File: config.mk
export PLATFORM = ihp-sg13g2
export DESIGN_NAME = map_port_arbiter
export DESIGN_NICKNAME = d
export VERILOG_FILES = /design/src/rtl/map_port_arbiter.sv
export SDC_FILE = /design/constraint.sdc
export NUM_CORES = 1
export LEC_CHECK = 0
export BUFFER_PORTS_ARGS = -buffer_cell sg13g2_buf_4
export CELL_PAD_IN_SITES_DETAIL_PLACEMENT = 1
export CELL_PAD_IN_SITES_GLOBAL_PLACEMENT = 2
export CORE_MARGIN = 22
export CORE_UTILIZATION = 27
export DETAILED_ROUTE_END_ITERATION = 10
export PLACE_DENSITY = 0.82
export REMOVE_ABC_BUFFERS = 1
export SLEW_MARGIN = 20
export SYNTH_ARGS = -nofsm -noshare
export SYNTH_HDL_FRONTEND = slang
export SYNTH_SLANG_ARGS = --single-unit
File: constraint.sdc
create_clock -name clk -period 1.25 [get_ports clk]
set_input_delay 0.125 -clock clk [delete_from_list [all_inputs] [get_ports clk]]
set_output_delay 0.125 -clock clk [all_outputs]
set_load 0.01 [all_outputs]
File: src/rtl/map_port_arbiter.sv
// Wall-map read-port arbiter: the VGA renderer owns the port while i_busy is high,
// and the game-logic requesters share the remaining cycles round-robin with tagged read-back.
module map_port_arbiter #(
  parameter int unsigned N_REQ    = 4,
  parameter int unsigned COORD_W  = 6,
  parameter int unsigned READ_LAT = 1
) (
  input  logic                       clk,
  input  logic                       rst_n,
  input  logic                       i_busy,
  input  logic [COORD_W-1:0]         i_vga_x,
  input  logic [COORD_W-1:0]         i_vga_y,
  output logic                       o_vga_is_wall,
  input  logic [N_REQ-1:0]           i_req,
  input  logic [N_REQ*COORD_W-1:0]   i_req_x,
  input  logic [N_REQ*COORD_W-1:0]   i_req_y,
  output logic [N_REQ-1:0]           o_gnt,
  output logic [N_REQ-1:0]           o_rvalid,
  output logic                       o_rdata,
  output logic [COORD_W-1:0]         o_map_x,
  output logic [COORD_W-1:0]         o_map_y,
  input  logic                       i_map_wall
);

  localparam int unsigned PTR_W = (N_REQ > 1) ? $clog2(N_REQ) : 1;

  if (READ_LAT < 1 || READ_LAT > 3) begin : g_bad_read_lat
    $error("map_port_arbiter: READ_LAT must be in 1..3");
  end
  if (N_REQ < 1) begin : g_bad_n_req
    $error("map_port_arbiter: N_REQ must be at least 1");
  end

  typedef struct packed {
    logic             vld;
    logic             vga;
    logic [PTR_W-1:0] id;
  } tag_t;

  logic [PTR_W-1:0]    ptr_q;
  logic [PTR_W-1:0]    gnt_idx;
  logic                gnt_any;
  logic [COORD_W-1:0]  last_x_q;
  logic [COORD_W-1:0]  last_y_q;
  tag_t [READ_LAT-1:0] tag_q;
  tag_t                tag_out;
  logic                rd_fire;
  logic                vga_fire;
  logic                rdata_q;
  logic                vga_wall_q;

  function automatic logic [PTR_W-1:0] wrap_idx(input int unsigned base, input int unsigned off);
    return PTR_W'((base + off) % N_REQ);
  endfunction

  // First requester at or after the pointer; nothing is granted while VGA owns the port.
  always_comb begin
    gnt_any = 1'b0;
    gnt_idx = '0;
    if (rst_n && !i_busy) begin
      for (int unsigned i = 0; i < N_REQ; i++) begin
        if (!gnt_any && i_req[wrap_idx(32'(ptr_q), i)]) begin
          gnt_any = 1'b1;
          gnt_idx = wrap_idx(32'(ptr_q), i);
        end
      end
    end
  end

  always_comb begin
    o_gnt   = '0;
    o_map_x = last_x_q;
    o_map_y = last_y_q;
    for (int unsigned k = 0; k < N_REQ; k++) begin
      if (gnt_any && gnt_idx == PTR_W'(k)) begin
        o_gnt[k] = 1'b1;
        o_map_x  = i_req_x[k*COORD_W +: COORD_W];
        o_map_y  = i_req_y[k*COORD_W +: COORD_W];
      end
    end
    if (!rst_n) begin
      o_map_x = '0;
      o_map_y = '0;
    end else if (i_busy) begin
      o_map_x = i_vga_x;
      o_map_y = i_vga_y;
    end
  end

  always_ff @(posedge clk or negedge rst_n) begin
    if (!rst_n) begin
      ptr_q      <= '0;
      last_x_q   <= '0;
      last_y_q   <= '0;
      tag_q      <= '0;
      rdata_q    <= 1'b0;
      vga_wall_q <= 1'b0;
    end else begin
      if (gnt_any) ptr_q <= wrap_idx(32'(gnt_idx), 1);
      last_x_q   <= o_map_x;
      last_y_q   <= o_map_y;
      tag_q[0]   <= '{vld: i_busy | gnt_any, vga: i_busy, id: gnt_idx};
      for (int unsigned s = 1; s < READ_LAT; s++) tag_q[s] <= tag_q[s-1];
      rdata_q    <= o_rdata;
      vga_wall_q <= o_vga_is_wall;
    end
  end

  // The output tag lines up with the cycle in which i_map_wall is valid, so the data
  // is passed through in that cycle and captured only to hold it afterwards.
  assign tag_out  = tag_q[READ_LAT-1];
  assign rd_fire  = tag_out.vld & ~tag_out.vga;
  assign vga_fire = tag_out.vld & tag_out.vga;

  always_comb begin
    o_rvalid = '0;
    for (int unsigned k = 0; k < N_REQ; k++) begin
      o_rvalid[k] = rd_fire && (tag_out.id == PTR_W'(k));
    end
  end

  assign o_rdata       = rd_fire  ? i_map_wall : rdata_q;
  assign o_vga_is_wall = vga_fire ? i_map_wall : vga_wall_q;

endmodule

==> impl_results.md, run 1 <==
* Mapped Cells at roughly 190
* Warnings from Yosys at 1
* Clk buf depth at 2
* Post-place setup slack at -0.0623 ns
* Failing checks: negative setup slack
* CP max-delay cell: dfrbpq_2
* Syn_area_per_cell at ~14 µm²
* Worst Clk Skew at 0.00558 ns
* Total grt overflow at 0
* Most frequent cells in the layout: buf_4 (95), o21ai_1 (39), buf_1 (31), nand2b_1 (23), nand2_1 (22)
* CP Max Fanout at 7
* Clk sinks at 20
* Unrepaired setup endpoints after global routing: yes
* Delay-heaviest family, CP: compound AO/OA/AOI/OAI gates
* RD Place Congestion at approximately 0.58
* Mapped cell area at roughly 0.0027 mm²
* # hold bufs at CTS at 0
* Cell Rows at 26
* H-tree Lvls at 2
* Core area at just under 0.01 mm²
* Switch share at a little under a quarter
* Post-synthesis sequential area ratio at 36.6%
* CP max stage delay at around 0.21 ns
* Post-route cell area at approximately 0.0044 mm²
* Sequential power share at ~50%
* Area of the multi-input gates at around 0.0015 mm²
* PwrDens at about 440 mW/mm²
* Antenna Cells at 0
* P_int at between 0.001 and 0.0015 W
* CP Launch Type: register
* Area growth syn-to-layout at 64.1%
* Total GRT Usage at ~6%
* Slew @ Worst Pin at about 0.24 ns
* Maximum VDD drop at around 4.9 mV
* Max-fanout violation count at 0
* Combinational Power Share at between 30% and 40%
* Layout Nets at 393
* Final wirelength at a little over 9 mm
* Synth unique cells at 29
* F_max at 0.684 GHz
* Top FF cell, synth: dfrbpq_1
* Slew Limit Headroom at 90.5%
* Critical Path RT at roughly 1.1 ns
* Worst skew pair latency at about 0.19 ns
* Seq. cell area at about 980 µm²
* Share of cells above drive strength 1 at 40.9%
* Minimum clock period at 1.46 ns
* Total number of vias at around 1700
* Crit-path cells: buf_8 > nand2b_1 > o21ai_1 > a221oi_1 > buf_2 > a22oi_1 > and3_1 > o21ai_1 > buf_4
* Drt drc at 0
* Post-detail-place hpwl at 7.71 mm
* Vias in the first global route at approximately 1900
* Largest net degree at the start of global routing at 9
* Via/cell ratio at around 5.2
* Post-route insts no fill at 323
* Seq cells post-synth at 20
* Die W at ~140 µm
* Die area at 0.0206 mm²
* Worst setup margin at -0.213 ns
* Ratio of final minimum period to clock period at 117%
* Most common cell after layout, fill and taps aside: buf_4
* Aggregate negative setup slack at -2.64 ns
* Status: complete, but fails checks
* Number of buffers and inverters on the critical path at 3
* Ports at 90
* Setup Viol. Count Final at 16
* Root buffer cell: buf_4
* Final hold vios at 0
* Tap Cells at 0
* Initial antenna violation count at 0
* Placed instance area at approximately 0.0041 mm²
* Final core area utilization at 45.0%
* Fill count at about 720
* Critical Path AT at roughly 1.3 ns
* WL/cell at 28.2 µm
* Dpl cells at slightly above 300
* CP endpoint kind: output port
* Leak at between 300 and 400 nW
* DR pass1 iterations at 4
* Clock transition at path regs at ~0.040 ns
* Worst hold-check path type: primary input to register
* Worst Setup Path Type: register to output port
* Post-route ant nets at 0
* CTS Buf Count at 5
* Max-cap violations at 0
* Initial core utilization at a little over a quarter
* Most used cell, CP: o21ai_1
* Slew Limit Fails at 0
* Switch Pwr at 0.000441 W
* Chip height at 144 µm
* Detailed Route Iter0 Violations at 87
* IO Port Bufs at approximately 90
* First-pass GRT wire length at 13.3 mm
* TritonCTS clock tree: built
* Part of the power in the clock network at approximately 15%
-- registers in the layout, indices dropped and copies added (netlist names) --
signal      flops
last_y_q        6
vga_wall_q      1
last_x_q        6
rdata_q         1
tag_out         4
ptr_q           2
-- timing repair --
action                     in CTS  in global routing
setup buffers                  13                  7
gates resized for setup        13                  1
setup endpoints to repair      15                 21
pin swaps                      28                 21
gates cloned                    0                  0
-- per-stage QoR --
| step | hold slack, ns | power, W |
|---|---|---|
| global route | 0.0261 | 0.00202 |
| CTS | 0.0373 | 0.00193 |
| detailed placement | 0.233 | 0.00158 |
| floorplan | 0.157 | 0.00122 |
| global placement | 0.233 | 0.00157 |
| finish | 0.0424 | 0.00192 |
-- cells by family after synthesis --
| family | share of synthesized area, % |
|---|---|
| mux | 1.36 |
| simple gates | 36.1 |
| buf+inv | 7.80 |
| flops | 36.6 |
| compound gates | 18.1 |
-- synth_stat cells (all sizes together) (4+ instances only) --
cell,number,share of area [%]
and3,4,1.9
nor2,8,2.3
inv,7,1.4
o21ai,39,13
a22oi,4,1.6
or2,20,7.5
nand2b,24,8.3
a21oi,5,1.7
nand2,24,6.6
dfrbpq,20,37
nand4,10,4.1
buf,9,5.8
nor2b,5,1.7
-- layer usage --
metal	routed length, µm	global-route usage [%]	share of wire, %
Metal5	0	0	0
Metal4	68	0	0.75
Metal3	3760	8.95	41
Metal2	5270	16.0	58
-- cell type report --
cell class	count	area share (%)
inverters	7	0.867
clock buffers	5	1.65
multi-input cells	156	34.4
flip-flops and latches	20	22.4
repair buffers	135	40.7
-- power groups by stage --
stage                     clock [W]  combinational [W]  sequential (W)
after floorplan                   0           0.000243        0.000975
after global placement            0           0.000604        0.000970
after detailed placement          0           0.000612        0.000970
after CTS                  0.000299           0.000669        0.000965
after global routing       0.000322           0.000729        0.000968
final                      0.000287           0.000666        0.000966
-- final timing paths --
check	from	end	slack (ns)	cells after the start
max	ptr_q[1]	o_map_x[5]	-0.21	9
min	i_busy	tag_out[2]	0.04	1
max reg2reg	ptr_q[1]	last_y_q[4]	-0.20	13
min reg2reg	vga_wall_q	vga_wall_q	0.32	1
max in group asynchronous	rst_n	last_x_q[4]	0.64	3
min in group asynchronous	rst_n	ptr_q[0]	0.13	1
No activity file was read; power rests on OpenSTA's default activity.
==> run 2: changes to the inputs <==
==> config.mk (replaced) <==
export PLATFORM = ihp-sg13g2
export DESIGN_NAME = map_port_arbiter
export DESIGN_NICKNAME = d
export VERILOG_FILES = /design/src/rtl/map_port_arbiter.sv
export SDC_FILE = /design/constraint.sdc
export NUM_CORES = 1
export LEC_CHECK = 0
export BUFFER_PORTS_ARGS = -buffer_cell sg13g2_buf_4
export CORE_MARGIN = 22
export CORE_UTILIZATION = 47
export DETAILED_ROUTE_END_ITERATION = 10
export PLACE_DENSITY = 0.82
export REMOVE_ABC_BUFFERS = 1
export SYNTH_ARGS = -nofsm -noshare
export SYNTH_HDL_FRONTEND = slang
export SYNTH_SLANG_ARGS = --single-unit
==> constraint.sdc (replaced) <==
create_clock -name clk -period 1.5 [get_ports clk]
set_input_delay 0.15 -clock clk [delete_from_list [all_inputs] [get_ports clk]]
set_output_delay 0.15 -clock clk [all_outputs]
set_load 0.01 [all_outputs]
==> impl_results.md, run 2 (same netlist as run 1, synthesis figures left out) <==
* Delay-heaviest family, CP: compound AO/OA/AOI/OAI gates
* Fill count at approximately 260
* Final core area utilization at ~77%
* Max-fanout violation count at 0
* Drt drc at 0
* Most common cell after layout, fill and taps aside: buf_4
* Dpl cells at a little under 300
* CP max-delay cell: dfrbpq_2
* Clock transition at path regs at about 0.040 ns
* Post-route ant nets at 0
* Detailed Route Iter0 Violations at 92
* Post-route cell area at approximately 0.0042 mm²
* Worst setup margin at -0.0294 ns
* Switch Pwr at approximately 0.00036 W
* Total number of vias at around 1700
* RD Place Congestion at around 0.6
* F_max at between 0.6 and 0.7 GHz
* Area growth syn-to-layout at 56.7%
* Ports at 90
* Share of cells above drive strength 1 at between 40% and 50%
* CTS Buf Count at 5
* Layout Nets at 379
* Vias in the first global route at 1658
* Die area at roughly 0.014 mm²
* Sequential power share at between 50% and 60%
* Placed instance area at approximately 0.0040 mm²
* Core area at about 0.0054 mm²
* First-pass GRT wire length at about 12 mm
* Hold path depth at 1
* Die W at 119 µm
* Crit-path cells: buf_2 > nand2b_1 > o21ai_1 > a221oi_1 > buf_2 > a22oi_1 > and3_1 > o21ai_1 > buf_4
* IO Port Bufs at 89
* Part of the power in the clock network at 15.4%
* CP max stage delay at about 0.2 ns
* CP Max Fanout at 7
* Largest net degree at the start of global routing at 9
* Critical Path RT at between 1 and 1.5 ns
* Worst Clk Skew at a little over 0.004 ns
* Failing checks: negative setup slack
* CP Launch Point: ptr_q[1]
* Worst r2r src: ptr_q[1]
* Switch share at roughly 23%
* CP Launch Type: register
* Antenna Cells at 0
* Unrepaired setup endpoints after global routing: yes
* Clk buf depth at 2
* Final wirelength at ~8.3 mm
* Worst hold-check path type: primary input to register
* Via/cell ratio at 5.53
* Number of buffers and inverters on the critical path at 3
* DR pass1 iterations at 4
* Critical Path AT at 1.38 ns
* Clk sinks at 20
* Minimum clock period at between 1.5 and 2 ns
* Leak at between 100 and 150 nW
* P_int at 0.00120 W
* Post-detail-place hpwl at 6.81 mm
* CP endpoint kind: output port
* Worst reg-to-reg path cell count at 9
* Fin Hold WS at around 0.068 ns
* Maximum VDD drop at roughly 3.6 mV
* Ratio of final minimum period to clock period at 102%
* Max-cap violations at 0
* Initial antenna violation count at 0
* Hold path startpoint: i_busy
* Tap Cells at 0
* Combinational Power Share at about a third
* Worst skew pair latency at between 0.15 and 0.2 ns
* Crit path depth at 9
* WL/cell at between 20 and 30 µm
* Slew Limit Headroom at a little under 90%
* Worst Setup Path Type: register to output port
* Status: complete, but fails checks
* Aggregate negative setup slack at -0.0354 ns
* Cell Rows at 19
* Post-route insts no fill at 309
* H-tree Lvls at 2
* Initial core utilization at between 40% and 50%
* PwrDens at approximately 370 mW/mm²
* Root buffer cell: buf_4
* Most frequent cells in the layout: buf_4 (95), o21ai_1 (39), nand2b_1 (23), nand2_1 (23), buf_1 (19)
* Slew @ Worst Pin at roughly 0.27 ns
* Final hold vios at 0
* Total grt overflow at 0
* TritonCTS clock tree: built
* Total GRT Usage at under 10%
* Chip height at around 120 µm
* Slew Limit Fails at 0
* Setup Viol. Count Final at 2
run 2: changes by cell type in the layout (fill, tap and decap cells not counted), sizes merged:
cell and delta:
buf -14
run 2: repair_timing:
item	CTS	global route
hold buffers	0	0
resized for setup	8	8
pin swaps	4	26
setup buffers	2	10
endpoints found under the setup margin	14	14
run 2: final timing paths:
check / slack, ns / end
max: -0.03 / o_map_y[5]
min: 0.07 / tag_out[2]
max reg2reg: 0.24 / last_y_q[5]
min reg2reg: 0.33 / rdata_q
max in group asynchronous: 0.70 / last_x_q[1]
min in group asynchronous: 0.33 / ptr_q[0]
run 2: worst reg2reg max path, stage by stage (launching register included):
cell,delay [ns]
dfrbpq_2,0.20
buf_2,0.09
nand2b_1,0.04
o21ai_1,0.07
a221oi_1,0.18
buf_2,0.16
a22oi_1,0.08
and3_1,0.09
o21ai_1,0.14
buf_1,0.10
run 2: power by group through the flow:
| stage | Combinational, W | Clock [W] | Sequential, W |
|---|---|---|---|
| after global routing | 0.000551 | 0.000263 | 0.000807 |
| final | 0.000509 | 0.000240 | 0.000805 |
| after detailed placement | 0.000441 | 0 | 0.000810 |
| after global placement | 0.000436 | 0 | 0.000810 |
| after CTS | 0.000461 | 0.000245 | 0.000806 |
| after floorplan | 0.000202 | 0 | 0.000812 |
run 2: routing by layer:
metal   up-vias  global-route usage [%]  routed length [µm]
Metal3       41                    11.9                3590
Metal5        -                       0                   0
Metal4        0                       0                 181
Metal1      914                       -                   -
Metal2      755                    20.5                4550
run 2: layout make-up:
class	count	area [µm²]	share of cell area [%]
sequential	20	983	23.5
multi-input combinational	156	1500	35.8
inverter	7	38.1	0.909
timing repair buffer	121	1600	38.1
clock buffer	5	72.6	1.73
run 2: through the flow:
stage / power (W) / setup WS, ns
2_1_floorplan: 0.00101 / 0.238
5_1_grt: 0.00162 / -0.101
3_5_place_dp: 0.00125 / 0.00356
3_3_place_gp: 0.00125 / 0.0415
6_report: 0.00155 / -0.0294
4_1_cts: 0.00151 / 0.00198
==> run 3: changes to the inputs <==
--- a/config.mk
+++ b/config.mk
@@ -7,9 +7,9 @@
 export LEC_CHECK = 0
 export BUFFER_PORTS_ARGS = -buffer_cell sg13g2_buf_4
 export CORE_MARGIN = 22
-export CORE_UTILIZATION = 47
+export CORE_UTILIZATION = 27
 export DETAILED_ROUTE_END_ITERATION = 10
-export PLACE_DENSITY = 0.82
+export PLACE_DENSITY = 0.51
 export REMOVE_ABC_BUFFERS = 1
 export SYNTH_ARGS = -nofsm -noshare
 export SYNTH_HDL_FRONTEND = slang
==> constraint.sdc (replaced) <==
create_clock -name clk -period 1.5 [get_ports clk]
set_input_delay 0.15 -clock clk [delete_from_list [all_inputs] [get_ports clk]]
set_output_delay 0.15 -clock clk [all_outputs]
set_load 0.1 [all_outputs]
==> impl_results.md, run 3 (same netlist as run 1, synthesis figures left out) <==
* Combinational Power Share at approximately two fifths
* IO Port Bufs at between 80 and 90
* H-tree Lvls at 2
* WL/cell at 27.2 µm
* TritonCTS clock tree: built
* Switch share at approximately 29%
* Initial core utilization at a little over a quarter
* Post-detail-place hpwl at roughly 7.2 mm
* CTS Buf Count at 5
* Cell Rows at 26
* Worst setup margin at -0.0261 ns
* Clock transition at path regs at 0.04 ns
* Worst Setup Path Type: register to output port
* F_max at around 0.66 GHz
* PwrDens at around 400 mW/mm²
* Slew Limit Headroom at between 90% and 100%
* Crit path capture: o_map_x[5]
* Core area at 0.00977 mm²
* Total grt overflow at 0
* Failing checks: negative setup slack
* Via/cell ratio at about 5.3
* CP Max Fanout at 6
* Total number of vias at about 1700
* CP endpoint kind: output port
* Status: complete, but fails checks
* Leak at between 300 and 400 nW
* Setup Viol. Count Final at 4
* Switch Pwr at 0.000527 W
* Worst reg-to-reg path cell count at 13
* Worst r2r src: ptr_q[0]
* CP Launch Type: register
* Final wirelength at between 8 and 9 mm
* Layout Nets at about 400
* Total GRT Usage at 6.09%
* Die area at around 0.021 mm²
* Vias in the first global route at about 1900
* Part of the power in the clock network at a little over an eighth
* RD Place Congestion at about 0.56
* Fill count at approximately 600
* Detailed Route Iter0 Violations at around 120
* Unrepaired setup endpoints after global routing: yes
* Share of cells above drive strength 1 at 42.2%
* DR pass1 iterations at 4
* Slack of the worst reg-to-reg path at around 0.07 ns
* Most frequent cells in the layout: buf_4 (83), o21ai_1 (39), buf_1 (29), nand2_1 (23), nand2b_1 (22)
* CP max stage delay at about 0.21 ns
* Clk buf depth at 2
* Initial antenna violation count at 0
* Seq. cell area at approximately 980 µm²
* Sequential power share at between 40 and 50%
* Tap Cells at 0
* Slew @ Worst Pin at ~0.24 ns
* Area growth syn-to-layout at 69.4%
* Aggregate negative setup slack at -0.0642 ns
* Final hold vios at 0
* Ports at 90
* Slew Limit Fails at 0
* First-pass GRT wire length at 13.3 mm
* Chip height at approximately 140 µm
* Minimum clock period at between 1.5 and 2 ns
* Largest net degree at the start of global routing at 9
* Worst hold-check path type: primary input to register
* Clk sinks at 20
* Final core area utilization at 46.4%
* Worst Clk Skew at about 0.0042 ns
* Antenna Cells at 0
* Area of the multi-input gates at roughly 0.0015 mm²
* CP max-delay cell: dfrbpq_2
* Die W at between 100 and 150 µm
* Crit-path cells: buf_8 > nand2b_1 > o21ai_1 > a221oi_1 > buf_2 > a22oi_1 > and3_1 > o21ai_1 > buf_8
* Post-route ant nets at 0
* Ratio of final minimum period to clock period at 102%
* Critical Path AT at ~1.4 ns
* Reg-to-Reg End: last_x_q[1]
* Worst skew pair latency at 0.19 ns
* Drt drc at 0
* Maximum VDD drop at 5.29 mV
* Max-fanout violation count at 0
* CP Launch Point: ptr_q[1]
* Critical Path RT at 1.35 ns
* Root buffer cell: buf_4
* P_int at roughly 0.0013 W
* Most common cell after layout, fill and taps aside: buf_4
* Max-cap violations at 0
[run 3: changes by cell type in the layout (fill, tap and decap cells not counted), sizes merged]
cell	delta
buf	+16
[run 3: worst min path at each step]
stage               startpoint          to  slack, ns  cells after the start
finish                  i_busy  tag_out[2]       0.06                      1
global route            i_busy  tag_out[2]       0.05                      1
CTS                     i_busy  tag_out[2]       0.06                      1
detailed placement      i_busy  tag_out[2]       0.26                      1
global placement        i_busy  tag_out[2]       0.26                      1
floorplan               i_busy  tag_out[2]       0.18                      0
[run 3: power by group through the flow]
stage,clock network [W],registers (W),logic (W)
6_report,0.000246,0.000805,0.000752
5_1_grt,0.000273,0.000808,0.000803
4_1_cts,0.000253,0.000804,0.000736
3_5_place_dp,0,0.000806,0.000621
3_3_place_gp,0,0.000805,0.000624
2_1_floorplan,0,0.000814,0.000351
[run 3: critical path: cells and delay by family (launching register included)]
kind,cells,cell delay (ns)
AND/OR/NAND/NOR,2,0.14
AO/OA/AOI/OAI,4,0.45
buffers and inverters,3,0.39
flip-flops,1,0.21
[run 3: timing repair]
| action | CTS | global route |
|---|---|---|
| setup buffers | 22 | 7 |
| gates resized for setup | 28 | 10 |
| hold buffers | 0 | 0 |
| endpoints found under the setup margin | 14 | 16 |
| pin swaps | 20 | 24 |
[run 3: area by class of cell]
class | instances | area share (%)
repair buffers | 137 | 42.4
inverters | 7 | 0.841
flip-flops and latches | 20 | 21.7
multi-input cells | 156 | 33.5
clock buffers | 5 | 1.60
[run 3: metal layers]
metal / track usage (%) / up-vias / wire length, µm
Metal1: - / 947 / -
Metal2: 15.0 / 752 / 4610
Metal3: 9.76 / 28 / 4010
Metal4: 0.327 / 0 / 221
Metal5: 0 / - / 0
[run 3: per-stage QoR]
step	hold slack [ns]	area (µm²)	worst slack (ns)	std cells	total power, W
floorplan	0.182	2510	-0.580	183	0.00117
finish	0.0626	4530	-0.0261	325	0.00180
global placement	0.255	4000	0.0166	296	0.00143
CTS	0.0557	4450	-0.0237	322	0.00179
global route	0.0456	4530	-0.120	325	0.00188
detailed placement	0.257	4000	0.0372	296	0.00143
